### src/rtl/cic_decim_ctrl.sv
// cic_decim_ctrl: sequencing controller for a CIC decimator (integrator chain, rate-change sampler, comb chain).
// Latency: comb_en one cycle after the R-th accepted sample; out_valid one cycle after a RUN-state comb_en.
// Backpressure: in_ready drops on the last sample of a block while an earlier output is still unconsumed.
//
// Ports:
//   clk, rstn      - clock (posedge) and asynchronous active-low reset
//   run            - level enable; rising into IDLE starts, low returns to IDLE
//   cfg_rate       - decimation ratio R, latched on start (0 is rejected with cfg_err)
//   in_valid/in_ready, integ_en - upstream sample handshake and integrator enable
//   comb_en        - one-cycle comb chain strobe per R accepted samples
//   ovf_in/ovf_sticky - datapath overflow, sampled on comb strobes, held until next start
//   out_valid/out_ready - decimated output handshake
//   cfg_err        - one-cycle pulse per start attempt with cfg_rate == 0
// Optional build macro CIC_CTRL_STATS_EN adds saturating out_count / drop_count outputs.
module cic_decim_ctrl #(
  parameter int RATE_W = 8,
  parameter int WARMUP = 3
) (
  input  logic              clk,
  input  logic              rstn,
  input  logic              run,
  input  logic [RATE_W-1:0] cfg_rate,
  input  logic              in_valid,
  output logic              in_ready,
  output logic              integ_en,
  output logic              comb_en,
  input  logic              ovf_in,
  output logic              out_valid,
  input  logic              out_ready,
  output logic              ovf_sticky,
  output logic              cfg_err
`ifdef CIC_CTRL_STATS_EN
  ,
  output logic [15:0]       out_count,
  output logic [15:0]       drop_count
`endif
);

  typedef enum logic [1:0] {
    ST_IDLE   = 2'd0,
    ST_WARMUP = 2'd1,
    ST_RUN    = 2'd2
  } state_t;

  // warm_cnt only needs to reach WARMUP-1; the RUN transition replaces the final increment.
  localparam int WC_W = (WARMUP < 2) ? 1 : $clog2(WARMUP);
  localparam logic [WC_W-1:0] WARM_LAST = WC_W'((WARMUP > 0) ? (WARMUP - 1) : 0);

  state_t            state;
  logic [RATE_W-1:0] rate_q;
  logic [RATE_W-1:0] phase;
  logic [WC_W-1:0]   warm_cnt;
  logic [RATE_W-1:0] last_phase;
  logic              active;
  logic              blocked;

  assign last_phase = rate_q - RATE_W'(1);
  assign active     = (state == ST_WARMUP) || (state == ST_RUN);
  // Holding off the block-closing sample guarantees the comb output register
  // is never reloaded while its previous value is still waiting downstream.
  assign blocked    = (phase == last_phase) && out_valid && !out_ready;
  assign in_ready   = active && !blocked;
  assign integ_en   = in_valid && in_ready;

  always_ff @(posedge clk or negedge rstn) begin
    if (!rstn) begin
      state      <= ST_IDLE;
      rate_q     <= '0;
      phase      <= '0;
      warm_cnt   <= '0;
      comb_en    <= 1'b0;
      out_valid  <= 1'b0;
      ovf_sticky <= 1'b0;
      cfg_err    <= 1'b0;
    end else begin
      comb_en <= 1'b0;
      cfg_err <= 1'b0;
      case (state)
        ST_IDLE: begin
          if (run) begin
            if (cfg_rate != '0) begin
              rate_q     <= cfg_rate;
              phase      <= '0;
              warm_cnt   <= '0;
              ovf_sticky <= 1'b0;
              out_valid  <= 1'b0;
              state      <= (WARMUP == 0) ? ST_RUN : ST_WARMUP;
            end else begin
              cfg_err <= 1'b1;
            end
          end
        end
        ST_WARMUP, ST_RUN: begin
          if (!run) begin
            // Stop: drop any pending output and partial block; comb_en stays at its 0 default.
            state     <= ST_IDLE;
            phase     <= '0;
            warm_cnt  <= '0;
            out_valid <= 1'b0;
          end else begin
            if (integ_en) begin
              if (phase == last_phase) begin
                phase   <= '0;
                comb_en <= 1'b1;
              end else begin
                phase <= phase + RATE_W'(1);
              end
            end
            if (state == ST_WARMUP) begin
              // Strobes here only fill the comb delay lines; their outputs are discarded.
              if (comb_en) begin
                if (warm_cnt == WARM_LAST) begin
                  state <= ST_RUN;
                end else begin
                  warm_cnt <= warm_cnt + WC_W'(1);
                end
              end
            end else begin
              // A new comb result wins over a same-cycle consume.
              if (comb_en) begin
                out_valid <= 1'b1;
              end else if (out_ready) begin
                out_valid <= 1'b0;
              end
            end
          end
          if (comb_en && ovf_in) begin
            ovf_sticky <= 1'b1;
          end
        end
        default: begin
          state <= ST_IDLE;
        end
      endcase
    end
  end

`ifdef CIC_CTRL_STATS_EN
  logic start_ok;
  assign start_ok = (state == ST_IDLE) && run && (cfg_rate != '0);

  always_ff @(posedge clk or negedge rstn) begin
    if (!rstn) begin
      out_count  <= '0;
      drop_count <= '0;
    end else begin
      if (start_ok) begin
        out_count <= '0;
      end else if (out_valid && out_ready && (out_count != 16'hFFFF)) begin
        out_count <= out_count + 16'd1;
      end
      if (active && in_valid && !in_ready && (drop_count != 16'hFFFF)) begin
        drop_count <= drop_count + 16'd1;
      end
    end
  end
`endif

endmodule

### config.mk
export PLATFORM = ihp-sg13g2
export DESIGN_NAME = cic_decim_ctrl
export DESIGN_NICKNAME = d
export VERILOG_FILES = /design/src/rtl/cic_decim_ctrl.sv
export SDC_FILE = /design/constraint.sdc
export NUM_CORES = 1
export LEC_CHECK = 0
export BUFFER_PORTS_ARGS = -buffer_cell sg13g2_buf_2
export CAP_MARGIN = 30
export CORE_MARGIN = 20
export CORE_UTILIZATION = 63
export DETAILED_ROUTE_END_ITERATION = 16
export PLACE_DENSITY = 0.87
export SYNTH_ARGS = -nofsm -noshare
export SYNTH_HDL_FRONTEND = slang
export SYNTH_SLANG_ARGS = --single-unit
### constraint.sdc
create_clock -name clk -period 3.72 [get_ports clk]
set_input_delay 0.744 -clock clk [delete_from_list [all_inputs] [get_ports clk]]
set_output_delay 0.744 -clock clk [all_outputs]
set_load 0.02 [all_outputs]
# --- Word level (Yosys, flattened, before mapping) ---
# Cells that the tools add are included.
word_totals:
  regBits: 24
  inputBits: 14
  out_inout_bits: 6
  word_cells: 79
op_classes:
  n_addsub: 3
  eq_ne: 14
  n_mux: 36
  reduce_logical: 18
ops:
  columns: ["operator", "count"]
  rows:
  - ["$mux W8", 5]
  - ["$mux W2", 12]
  - ["$ne A3 B3 Y1 const B", 6]
  - ["$pmux W8 S2", 1]
  - ["$mux W1", 14]
  - ["$reduce_and A5 Y1", 2]
  - ["$add A8 B1 Y8 const B", 1]
  - ["$eq A8 B8 Y1", 1]
  - ["$pmux W2 S2", 2]
  - ["$reduce_and A4 Y1", 2]
  - ["$reduce_bool A8 Y1", 1]
  - ["$sub A8 B1 Y8 const B", 1]
  - ["$ne A2 B2 Y1 const B", 3]
  - ["$reduce_and A6 Y1", 1]
  - ["$logic_and A1 B1 Y1", 5]
  - ["$eq A2 B2 Y1 const B", 2]
  - ["$ne A4 B4 Y1 const B", 1]
  - ["$pmux W1 S2", 2]
  - ["$reduce_and A3 Y1", 1]
  - ["$add A2 B1 Y2 const B", 1]
  - ["$eq A2 B1 Y1 const B", 1]
  - ["$logic_not A1 Y1", 2]
  - ["$logic_not A2 Y1", 1]
  - ["$reduce_bool A2 Y1", 1]
  - ["other kinds (2)", 2]

# --- Longest topological paths before layout ---
# Gate-level depths: netlist (run 1).
logic_depth:
  depth_word: 10
  mapped_depth: 8
  depth_no_buf: 6

# --- Worst setup path after synthesis (run 1) ---
# OpenSTA, ideal clock, no wires.
synth_path:
  path_kind: "flip-flop to output port"
  startpoint: "register rate_q[0]"
  endpoint: "output in_ready"
  t_arrival_ps: 1151
  required_time_ps: 2976
  path_slack_ps: 1825
  stages_incl_launch_ff: 7
  path_buffers: 0
  path_cell_list: "dfrbpq_1 > or4_1 > nor4_1 > a221oi_1 > nor3_2 > and2_1 > a21oi_1"
synth_via:
  elab_chain_len: 6
synth_rtl:
  columns: ["element", "line", "rtl"]
  rows:
  - ["start: declaration", "50", "logic [RATE_W-1:0] rate_q;"]
  - ["start signal: assignment", "82", "rate_q <= cfg_rate;"]
  - ["$sub A8 B1 Y8", "57", "assign last_phase = rate_q - RATE_W'(1);"]
  - ["$eq A8 B8 Y1", "61", "assign blocked = (phase == last_phase) && out_valid && !out_ready;"]
  - ["$logic_and A1 B1 Y1 (2 in series)", "61", null]
  - ["$logic_not A1 Y1", "62", "assign in_ready = active && !blocked;"]
  - ["$logic_and A1 B1 Y1", "62", null]
  - ["end: declaration", "24", "output logic in_ready,"]
# Every way passes these cells.

# --- Worst setup path in the final report (run 1) ---
layout_path:
  startpoint: "register rate_q[1]"
  endpoint: "output in_ready"
# Same word-level chain as after synthesis.

==> flow_metrics.py, run 1 <==
metrics = {
    "placement": {
        "port_buffers": 19,
        "dp_slack_ps": 1700,
        "dp_hpwl_mm": 3.92,
        "gp_congestion": 0.466,
        "placedCellCount": 205,
    },
    "setup_path": {
        "cp_max_fo": 7,
        "crit_family": "simple AND/OR/NAND/NOR gates",
        "slowest_delay_ps": 260,
        "critical_path_buf_inv_count": 1,
        "endpoint_kind": "primary output",
        "cp.arrival_ps": 1470,
        "worstPathRequired_ps": 2980,
        "slowest_stage": "dfrbpq_1",
        "startpoint_type": "flip-flop",
        "critical_path_class": "flip-flop to primary output",
        "worstPathCellList": "nor4_2, xnor2_1, a221oi_1, nor3_2, and2_1, a21oi_1, buf_2",
    },
    "clock_network": {
        "path_clk_slew_ps": 60,
        "numCtsBuffers": 5,
        "clk_latency_ps": 200,
        "cts_hold_buf": 0,
        "postCtsSetupBuffers": 0,
        "cts_resized": 0,
        "cts_buffer_depth": 2,
        "tritoncts": "built",
        "htreeDepth": 2,
        "cts_sinks": 24,
        "cts-root-buf": "buf_2",
    },
    "final_layout": {
        "n_fill_cell": 184,
        "area.growth.synth_to_final_pct": 8.51,
        "utilization_pct": 75.6,
        "drive_above_1_share_pct": 13.3,
        "final_cells": 210,
        "diodes": 0,
        "final_cell_mix": "dfrbpq_1 (24), buf_2 (24), nand2_1 (19)",
        "final_nets": 226,
    },
    "sta": {
        "hold_viol": 0,
        "drv_fanout": 0,
        "max_freq_ghz": 0.452,
        "tightestPinTransition_ps": 396,
        "slew_violations": 0,
        "finalSetupViolations": 0,
        "finalWorstSetupSlack_ps": 1510,
        "fin_crit_ps": 2210,
        "finalClockSkew_ps": 13.0,
        "fin_tns_setup_ps": 0,
        "slew_headroom_pct": 84.2,
        "rsz0062_at_grt": "false",
        "finalCritPeriodShare_pct": 59.5,
    },
    "drt": {
        "wl_metal2_mm": 2.58,
        "dr.pass1.iters": 4,
        "wl_per_cell_um": 23.8,
        "metal4WireLength_um": 112,
        "wl_metal3_mm": 2.31,
        "vias_per_cell": 6.76,
        "drt_iter0_markers": 86,
        "vias": 1419,
        "drt-total-wl_mm": 5.00,
        "drc": 0,
        "ant_nets": 0,
    },
    "die": {
        "core-area_um2": 4010,
        "io_pins": 20,
        "die_h_um": 107,
        "start_util_pct": 69.7,
        "fp.dieArea_um2": 11400,
        "die_x_um": 107,
        "taps": 0,
        "row_count": 16,
    },
    "global_route": {
        "gr-total-overflow": 0,
        "grt_use_total_pct": 6.51,
        "grt_max_degree": 9,
        "grt_pass1_vias": 1388,
        "antenna_found_initial": 0,
        "grt_pass1_wl_mm": 8.22,
    },
    "status": {
        "status": "completed",
    },
    "yosys": {
        "ys_seq_area_share_pct": 42.1,
        "synth_warnings": 1,
        "syn_area_um2": 2790,
        "postSynthCellCount": 181,
        "netlist-cell-type-count": 31,
        "ys_seq_elements": 24,
        "avgSynthCellArea_um2": 15.4,
        "syn_nets": 195,
    },
    "flow_run": {
        "cap_violations": 0,
    },
    "power": {
        "p_leak_nw": 76.3,
        "ir_drop_uv": 1830,
        "p_total_uw": 536,
        "p_per_area_nw_per_um2": 177,
    },
    "hold_path": {
        "min_path_type": "flip-flop to flip-flop",
    },
}
## Yosys cell counts
| cell type | number | share of area [%] |
|---|---|---|
| dfrbpq_1 | 24 | 42 |
| nand2_1 | 19 | 4.9 |
| nor2_1 | 12 | 3.1 |
| nand3_1 | 11 | 3.6 |
| o21ai_1 | 10 | 3.2 |
| a21o_1 | 9 | 4.1 |
| inv_1 | 9 | 1.8 |
| mux2_1 | 8 | 5.2 |
| nor4_1 | 8 | 3.1 |
| a22oi_1 | 7 | 2.7 |
| a21oi_1 | 6 | 1.9 |
| nand2b_1 | 6 | 1.9 |
| nand3b_1 | 6 | 2.7 |
| nor2b_1 | 6 | 1.9 |
| a221oi_1 | 5 | 2.6 |
| and2_1 | 5 | 1.6 |
| nand4_1 | 4 | 1.6 |
| nor3_1 | 4 | 1.3 |
| buf_1 | 3 | 0.78 |
| or2_1 | 3 | 0.97 |
| xor2_1 | 3 | 1.6 |
| buf_4 | 2 | 1.0 |
| mux2_2 | 2 | 1.4 |
| xnor2_1 | 2 | 1.0 |
| and3_1 | 1 | 0.45 |
| and4_1 | 1 | 0.52 |
| buf_2 | 1 | 0.32 |
| nor3_2 | 1 | 0.58 |
| nor4_2 | 1 | 0.78 |
| or3_1 | 1 | 0.45 |
| or4_1 | 1 | 0.52 |
## power by group
part / internal [mW] / switching (mW) / total, mW
Sequential: 0.366 / 0.0183 / 0.385
Combinational: 0.0359 / 0.0384 / 0.0744
Clock: 0.0269 / 0.0499 / 0.0768
## through the flow
stage | area, µm² | hold WS, ps
after global placement | 2980 | 275
final | 3030 | 291
after global routing | 3030 | 326
after CTS | 3030 | 294
after floorplan | 2790 | 288
after detailed placement | 2980 | 278
## worst min-delay path, stage by stage (launching register included)
cell and delay, ps:
dfrbpq_1 190, nand2_1 30, nand2_1 40
## cell families (layout without fill, tap and decap cells)
kind of cell	Yosys count	count (layout)	share of synthesized area [%]
buf+inv	15	44	3.90
flops	24	24	42.1
mux	10	10	6.63
xor+xnor	5	5	2.60
simple gates	90	90	30.2
compound gates	37	37	14.6
## registers in the layout (all words and copies together), names as in the netlist
name	cells
rate_q	8
comb_en	1
out_valid	1
ovf_sticky	1
warm_cnt	2
cfg_err	1
state	2
phase	8
## layout make-up
type	instances	area (µm²)	area share, %
clock buffer	5	45.4	1.50
timing repair buffer	30	252	8.32
sequential	24	1180	38.8
inverter	9	49.0	1.62
multi-input combinational	142	1510	49.8
## metal layers
layer   track usage, %  part of all wire, %
Metal3            10.1                   46
Metal5               0                    0
Metal2            16.8                   52
Metal4               0                  2.2
## final timing paths
check | depth (start not counted) | slack [ps] | startpoint | end
max in group asynchronous | 3 | 2440 | rstn | out_valid$_DFFE_PN0P_
min in group asynchronous | 1 | 740 | rstn | phase[3]$_DFFE_PN0P_
hold / removal | 2 | 290 | ovf_sticky$_DFFE_PN0P_ | ovf_sticky$_DFFE_PN0P_
setup / recovery | 7 | 1510 | rate_q[1]$_DFFE_PN0P_ | in_ready
hold reg to reg | 2 | 290 | ovf_sticky$_DFFE_PN0P_ | ovf_sticky$_DFFE_PN0P_
setup reg to reg | 6 | 2120 | rate_q[1]$_DFFE_PN0P_ | phase[0]$_DFFE_PN0P_
No activity file was read; power rests on OpenSTA's default activity.
==> run 2: changes to the inputs <==
- CORE_UTILIZATION: 63 -> 58
- PLACE_DENSITY: 0.87 -> 0.81
- clock period: 3.72 -> 2.1 ns (I/O delays scaled with it)
==> run 2 against run 1 <==
Via count increased by 2.0%. Sequential power increased by 76%. Design area unchanged. Critical path depth unchanged. Sequential cell count unchanged. Wire length about the same. Register-to-register slack got worse by 1600 ps. First-iteration DRC count increased by 31%. Critical path type unchanged.
==> flow_metrics.py, run 2 (same netlist as run 1, synthesis figures left out) <==
metrics = {
    "drt": {
        "wl_per_cell_um": 23.8,
        "drc": 0,
        "drt-total-wl_mm": 5.00,
        "drt_iter0_markers": 113,
        "vias_per_cell": 6.89,
        "metal4WireLength_um": 214,
        "ant_nets": 0,
        "vias": 1447,
        "dr.pass1.iters": 4,
        "wl_metal3_mm": 2.05,
        "wl_metal2_mm": 2.74,
    },
    "die": {
        "fp.dieArea_um2": 12000,
        "die_h_um": 109,
        "taps": 0,
        "start_util_pct": 62.9,
        "row_count": 17,
        "die_x_um": 109,
        "core-area_um2": 4440,
        "io_pins": 20,
    },
    "placement": {
        "placed_cell_area_um2": 2980,
        "dp_slack_ps": 442,
        "placedCellCount": 205,
        "port_buffers": 19,
        "gp_congestion": 0.533,
        "dp_hpwl_mm": 3.87,
    },
    "hold_path": {
        "min_path_type": "flip-flop to flip-flop",
        "hold_start": "state[0]$_DFFE_PN0P_",
    },
    "setup_path": {
        "slowest_stage": "dfrbpq_1",
        "critical_path_class": "flip-flop to primary output",
        "cp_max_fo": 7,
        "ff2ff_setup_slack_ps": 570,
        "worstPathRequired_ps": 1680,
        "slowest_delay_ps": 250,
        "worst_setup_path_endpoint": "in_ready",
        "reg2reg_to": "phase[0]$_DFFE_PN0P_",
        "startpoint_type": "flip-flop",
        "crit_top_cell": "a21oi_1",
        "endpoint_kind": "primary output",
        "cp.arrival_ps": 1420,
        "r2r_cells": 6,
        "r2r_start": "rate_q[1]$_DFFE_PN0P_",
        "worstSetupStartpoint": "rate_q[1]$_DFFE_PN0P_",
        "worstPathCellList": "nor4_2, nand3b_1, a21oi_1, or2_1, and2_1, a21oi_1, buf_2",
    },
    "final_layout": {
        "n_fill_cell": 216,
        "final_cell_mix": "dfrbpq_1 (24), buf_2 (24), nand2_1 (19)",
        "area.growth.synth_to_final_pct": 8.51,
        "design_area_um2": 3030,
        "final_nets": 226,
        "reg.largest.list": "phase (8), rate_q (8)",
        "final_cells": 210,
        "drive_above_1_share_pct": 13.3,
        "diodes": 0,
    },
    "global_route": {
        "antenna_found_initial": 0,
        "grt_pass1_vias": 1397,
        "grt_pass1_wl_mm": 8.30,
        "gr-total-overflow": 0,
        "grt_max_degree": 9,
        "grt_use_total_pct": 6.04,
    },
    "clock_network": {
        "cts-root-buf": "buf_2",
        "postCtsSetupBuffers": 0,
        "numCtsBuffers": 5,
        "cts_sinks": 24,
        "path_clk_slew_ps": 60,
        "clk_latency_ps": 210,
        "tritoncts": "built",
        "cts_hold_buf": 0,
        "cts_resized": 0,
        "cts_buffer_depth": 2,
        "htreeDepth": 2,
    },
    "sta": {
        "fin_crit_ps": 1840,
        "hold_viol": 0,
        "slew_headroom_pct": 85.6,
        "finalWorstSetupSlack_ps": 264,
        "hold_slack_ps": 286,
        "finalClockSkew_ps": 10.6,
        "drv_fanout": 0,
        "finalCritPeriodShare_pct": 87.4,
        "max_freq_ghz": 0.545,
        "rsz0062_at_grt": "false",
        "fin_tns_setup_ps": 0,
        "finalSetupViolations": 0,
        "slew_violations": 0,
        "tightestPinTransition_ps": 362,
    },
    "flow_run": {
        "cap_violations": 0,
    },
    "power": {
        "ir_drop_uv": 1910,
        "p_leak_nw": 103,
        "p_per_area_nw_per_um2": 312,
    },
    "status": {
        "status": "completed",
    },
}
==> run 2: cell counts in the layout (fill, tap and decap cells not counted) <==
Identical to the previous run, type by type.
==> run 2: worst max-delay path, delay by kind of cell (launching register included) <==
kind / cells / cell delay (ps)
compound gates: 2 / 200
buf+inv: 1 / 120
flops: 1 / 250
simple gates: 4 / 650
==> run 2: worst min path at each step <==
stage,end,slack (ps),cells after the start
after detailed placement,cfg_err$_DFF_PN0_,270,1
after CTS,cfg_err$_DFF_PN0_,280,1
after floorplan,warm_cnt[1]$_DFFE_PN0P_,290,2
final,cfg_err$_DFF_PN0_,290,1
after global routing,cfg_err$_DFF_PN0_,300,1
after global placement,cfg_err$_DFF_PN0_,260,1
==> run 2: area by class of cell <==
type / instances / area, µm² / share of cell area [%]
Inverter: 9 / 49.0 / 1.62
Multi-Input combinational cell: 142 / 1510 / 49.8
Timing Repair Buffer: 30 / 252 / 8.32
Sequential cell: 24 / 1180 / 38.8
Clock buffer: 5 / 45.4 / 1.50
==> run 2: power breakdown <==
group	switching, mW	internal (mW)
sequential	0.0280	0.649
combinational	0.0668	0.0637
clock	0.0913	0.0477
total	0.186	0.760
==> run 2: through the flow <==
stage | total power, mW | util, %
2_1_floorplan | 0.779 | -
3_5_place_dp | 0.816 | 67.2
4_1_cts | 0.948 | 68.2
3_3_place_gp | 0.811 | 67.2
5_1_grt | 0.981 | 68.2
6_report | 0.946 | 68.2
==> run 2: layer usage <==
layer   global-route usage (%)  vias to the layer above  share of wire (%)
Metal5                       0                        -                  0
Metal3                    8.75                       52                 41
Metal4                       0                        0                4.3
Metal1                       -                      734                  -
Metal2                    16.4                      661                 55
==> run 3: changes to the inputs <==
- CTS_CLUSTER_DIAMETER: unset -> 150
- REMOVE_ABC_BUFFERS: unset -> 1
==> run 3 against run 2 <==
Via count up 0.90%. Design area unchanged. Count of clock-buffer cells in the layout unchanged. Hold slack better by 34 ps. Power about the same. Combinational power about the same. Critical path depth unchanged. Global-route usage up 0.17 points. Sequential power about the same. Sequential share of layout area unchanged. Highest routed layer unchanged.
==> flow_metrics.py, run 3 (same netlist as run 1, synthesis figures left out) <==
metrics = {
    "drt": {
        "wl_per_cell_um": 24.4,
        "drc": 0,
        "vias_per_cell": 6.95,
        "metal4WireLength_um": 263,
        "ant_nets": 0,
        "vias": 1460,
        "wl_metal2_mm": 2.83,
        "drt_iter0_markers": 72,
        "drt-total-wl_mm": 5.13,
        "wl_metal3_mm": 2.04,
        "dr.pass1.iters": 4,
    },
    "sta": {
        "rsz0062_at_grt": "false",
        "hold_viol": 0,
        "finalSetupViolations": 0,
        "finalClockSkew_ps": 6.33,
        "slew_violations": 0,
        "finalCritPeriodShare_pct": 92.4,
        "fin_crit_ps": 1940,
        "drv_fanout": 0,
        "slew_headroom_pct": 84.5,
        "tightestPinTransition_ps": 388,
        "fin_tns_setup_ps": 0,
        "max_freq_ghz": 0.515,
    },
    "die": {
        "core-area_um2": 4440,
        "taps": 0,
        "fp.dieArea_um2": 12000,
        "io_pins": 20,
        "start_util_pct": 62.9,
        "row_count": 17,
        "die_h_um": 109,
        "die_x_um": 109,
    },
    "status": {
        "status": "completed",
    },
    "setup_path": {
        "worstPathRequired_ps": 1680,
        "endpoint_kind": "primary output",
        "cp.arrival_ps": 1520,
        "critical_path_class": "flip-flop to primary output",
        "startpoint_type": "flip-flop",
        "cp_max_fo": 8,
    },
    "flow_run": {
        "cap_violations": 0,
    },
    "final_layout": {
        "utilization_pct": 68.2,
        "diodes": 0,
        "final_nets": 226,
        "reg.largest.list": "phase (8), rate_q (8)",
        "drive_above_1_share_pct": 13.3,
        "area.growth.synth_to_final_pct": 8.51,
        "n_fill_cell": 223,
        "final_cell_mix": "dfrbpq_1 (24), buf_2 (24), nand2_1 (19)",
    },
    "global_route": {
        "grt_pass1_wl_mm": 8.58,
        "antenna_found_initial": 0,
        "gr-total-overflow": 0,
        "grt_use_total_pct": 6.21,
        "grt_max_degree": 9,
        "grt_pass1_vias": 1424,
    },
    "clock_network": {
        "cts_resized": 0,
        "htreeDepth": 2,
        "cts_sinks": 24,
        "numCtsBuffers": 5,
        "clk_latency_ps": 200,
        "path_clk_slew_ps": 70,
        "cts-root-buf": "buf_2",
        "cts_hold_buf": 0,
        "tritoncts": "built",
        "postCtsSetupBuffers": 0,
        "cts_buffer_depth": 2,
    },
    "power": {
        "p_per_area_nw_per_um2": 313,
        "ir_drop_uv": 2290,
        "p_leak_nw": 102,
    },
    "placement": {
        "dp_hpwl_mm": 4.13,
        "gp_congestion": 0.523,
        "port_buffers": 19,
    },
    "hold_path": {
        "min_path_type": "flip-flop to flip-flop",
    },
}
==> run 3: layout make-up <==
| cell class | count | area (µm²) | share of cell area (%) |
|---|---|---|---|
| repair buffers | 30 | 252 | 8.32 |
| inverters | 9 | 49.0 | 1.62 |
| multi-input cells | 142 | 1510 | 49.8 |
| flip-flops and latches | 24 | 1180 | 38.8 |
| clock buffers | 5 | 45.4 | 1.50 |
==> run 3: stage by stage <==
stage | hold slack, ps | setup WS, ps | total power [mW] | cell area (µm²) | cells
floorplan | 288 | 529 | 0.771 | 2730 | 175
global placement | 273 | 426 | 0.811 | 2980 | 205
detailed placement | 305 | 408 | 0.819 | 2980 | 205
CTS | 327 | 172 | 0.949 | 3030 | 210
global route | 354 | 64.0 | 0.980 | 3030 | 210
finish | 320 | 159 | 0.947 | 3030 | 210
==> run 3: critical path, cell delays in order, from the launching register on <==
cell and delay, ps:
dfrbpq_1 260, or4_1 250, nor4_1 170, a221oi_1 100
nor3_2 180, and2_1 160, a21oi_1 80, buf_2 120
==> run 3: path summary, 6_finish.rpt <==
path / from / to / slack [ps] / cells after the start
max in group asynchronous: rstn / rate_q[3]$_DFFE_PN0P_ / 1170 / 3
min reg2reg: ovf_sticky$_DFFE_PN0P_ / ovf_sticky$_DFFE_PN0P_ / 320 / 2
min in group asynchronous: rstn / warm_cnt[0]$_DFFE_PN0P_ / 400 / 1
min: ovf_sticky$_DFFE_PN0P_ / ovf_sticky$_DFFE_PN0P_ / 320 / 2
max reg2reg: rate_q[0]$_DFFE_PN0P_ / phase[0]$_DFFE_PN0P_ / 540 / 6
max: rate_q[0]$_DFFE_PN0P_ / in_ready / 160 / 7
==> run 3: report_power, final <==
group          internal, mW  total (mW)  switching [mW]
registers             0.649       0.679          0.0299
logic                0.0637       0.132          0.0680
clock network        0.0477       0.136          0.0885
==> run 3: metal layers <==
layer	part of all wire [%]	vias up	GRT usage (%)
Metal1	-	731	-
Metal2	55	677	16.8
Metal3	40	52	8.87
Metal4	5.1	0	0.278
Metal5	0	-	0
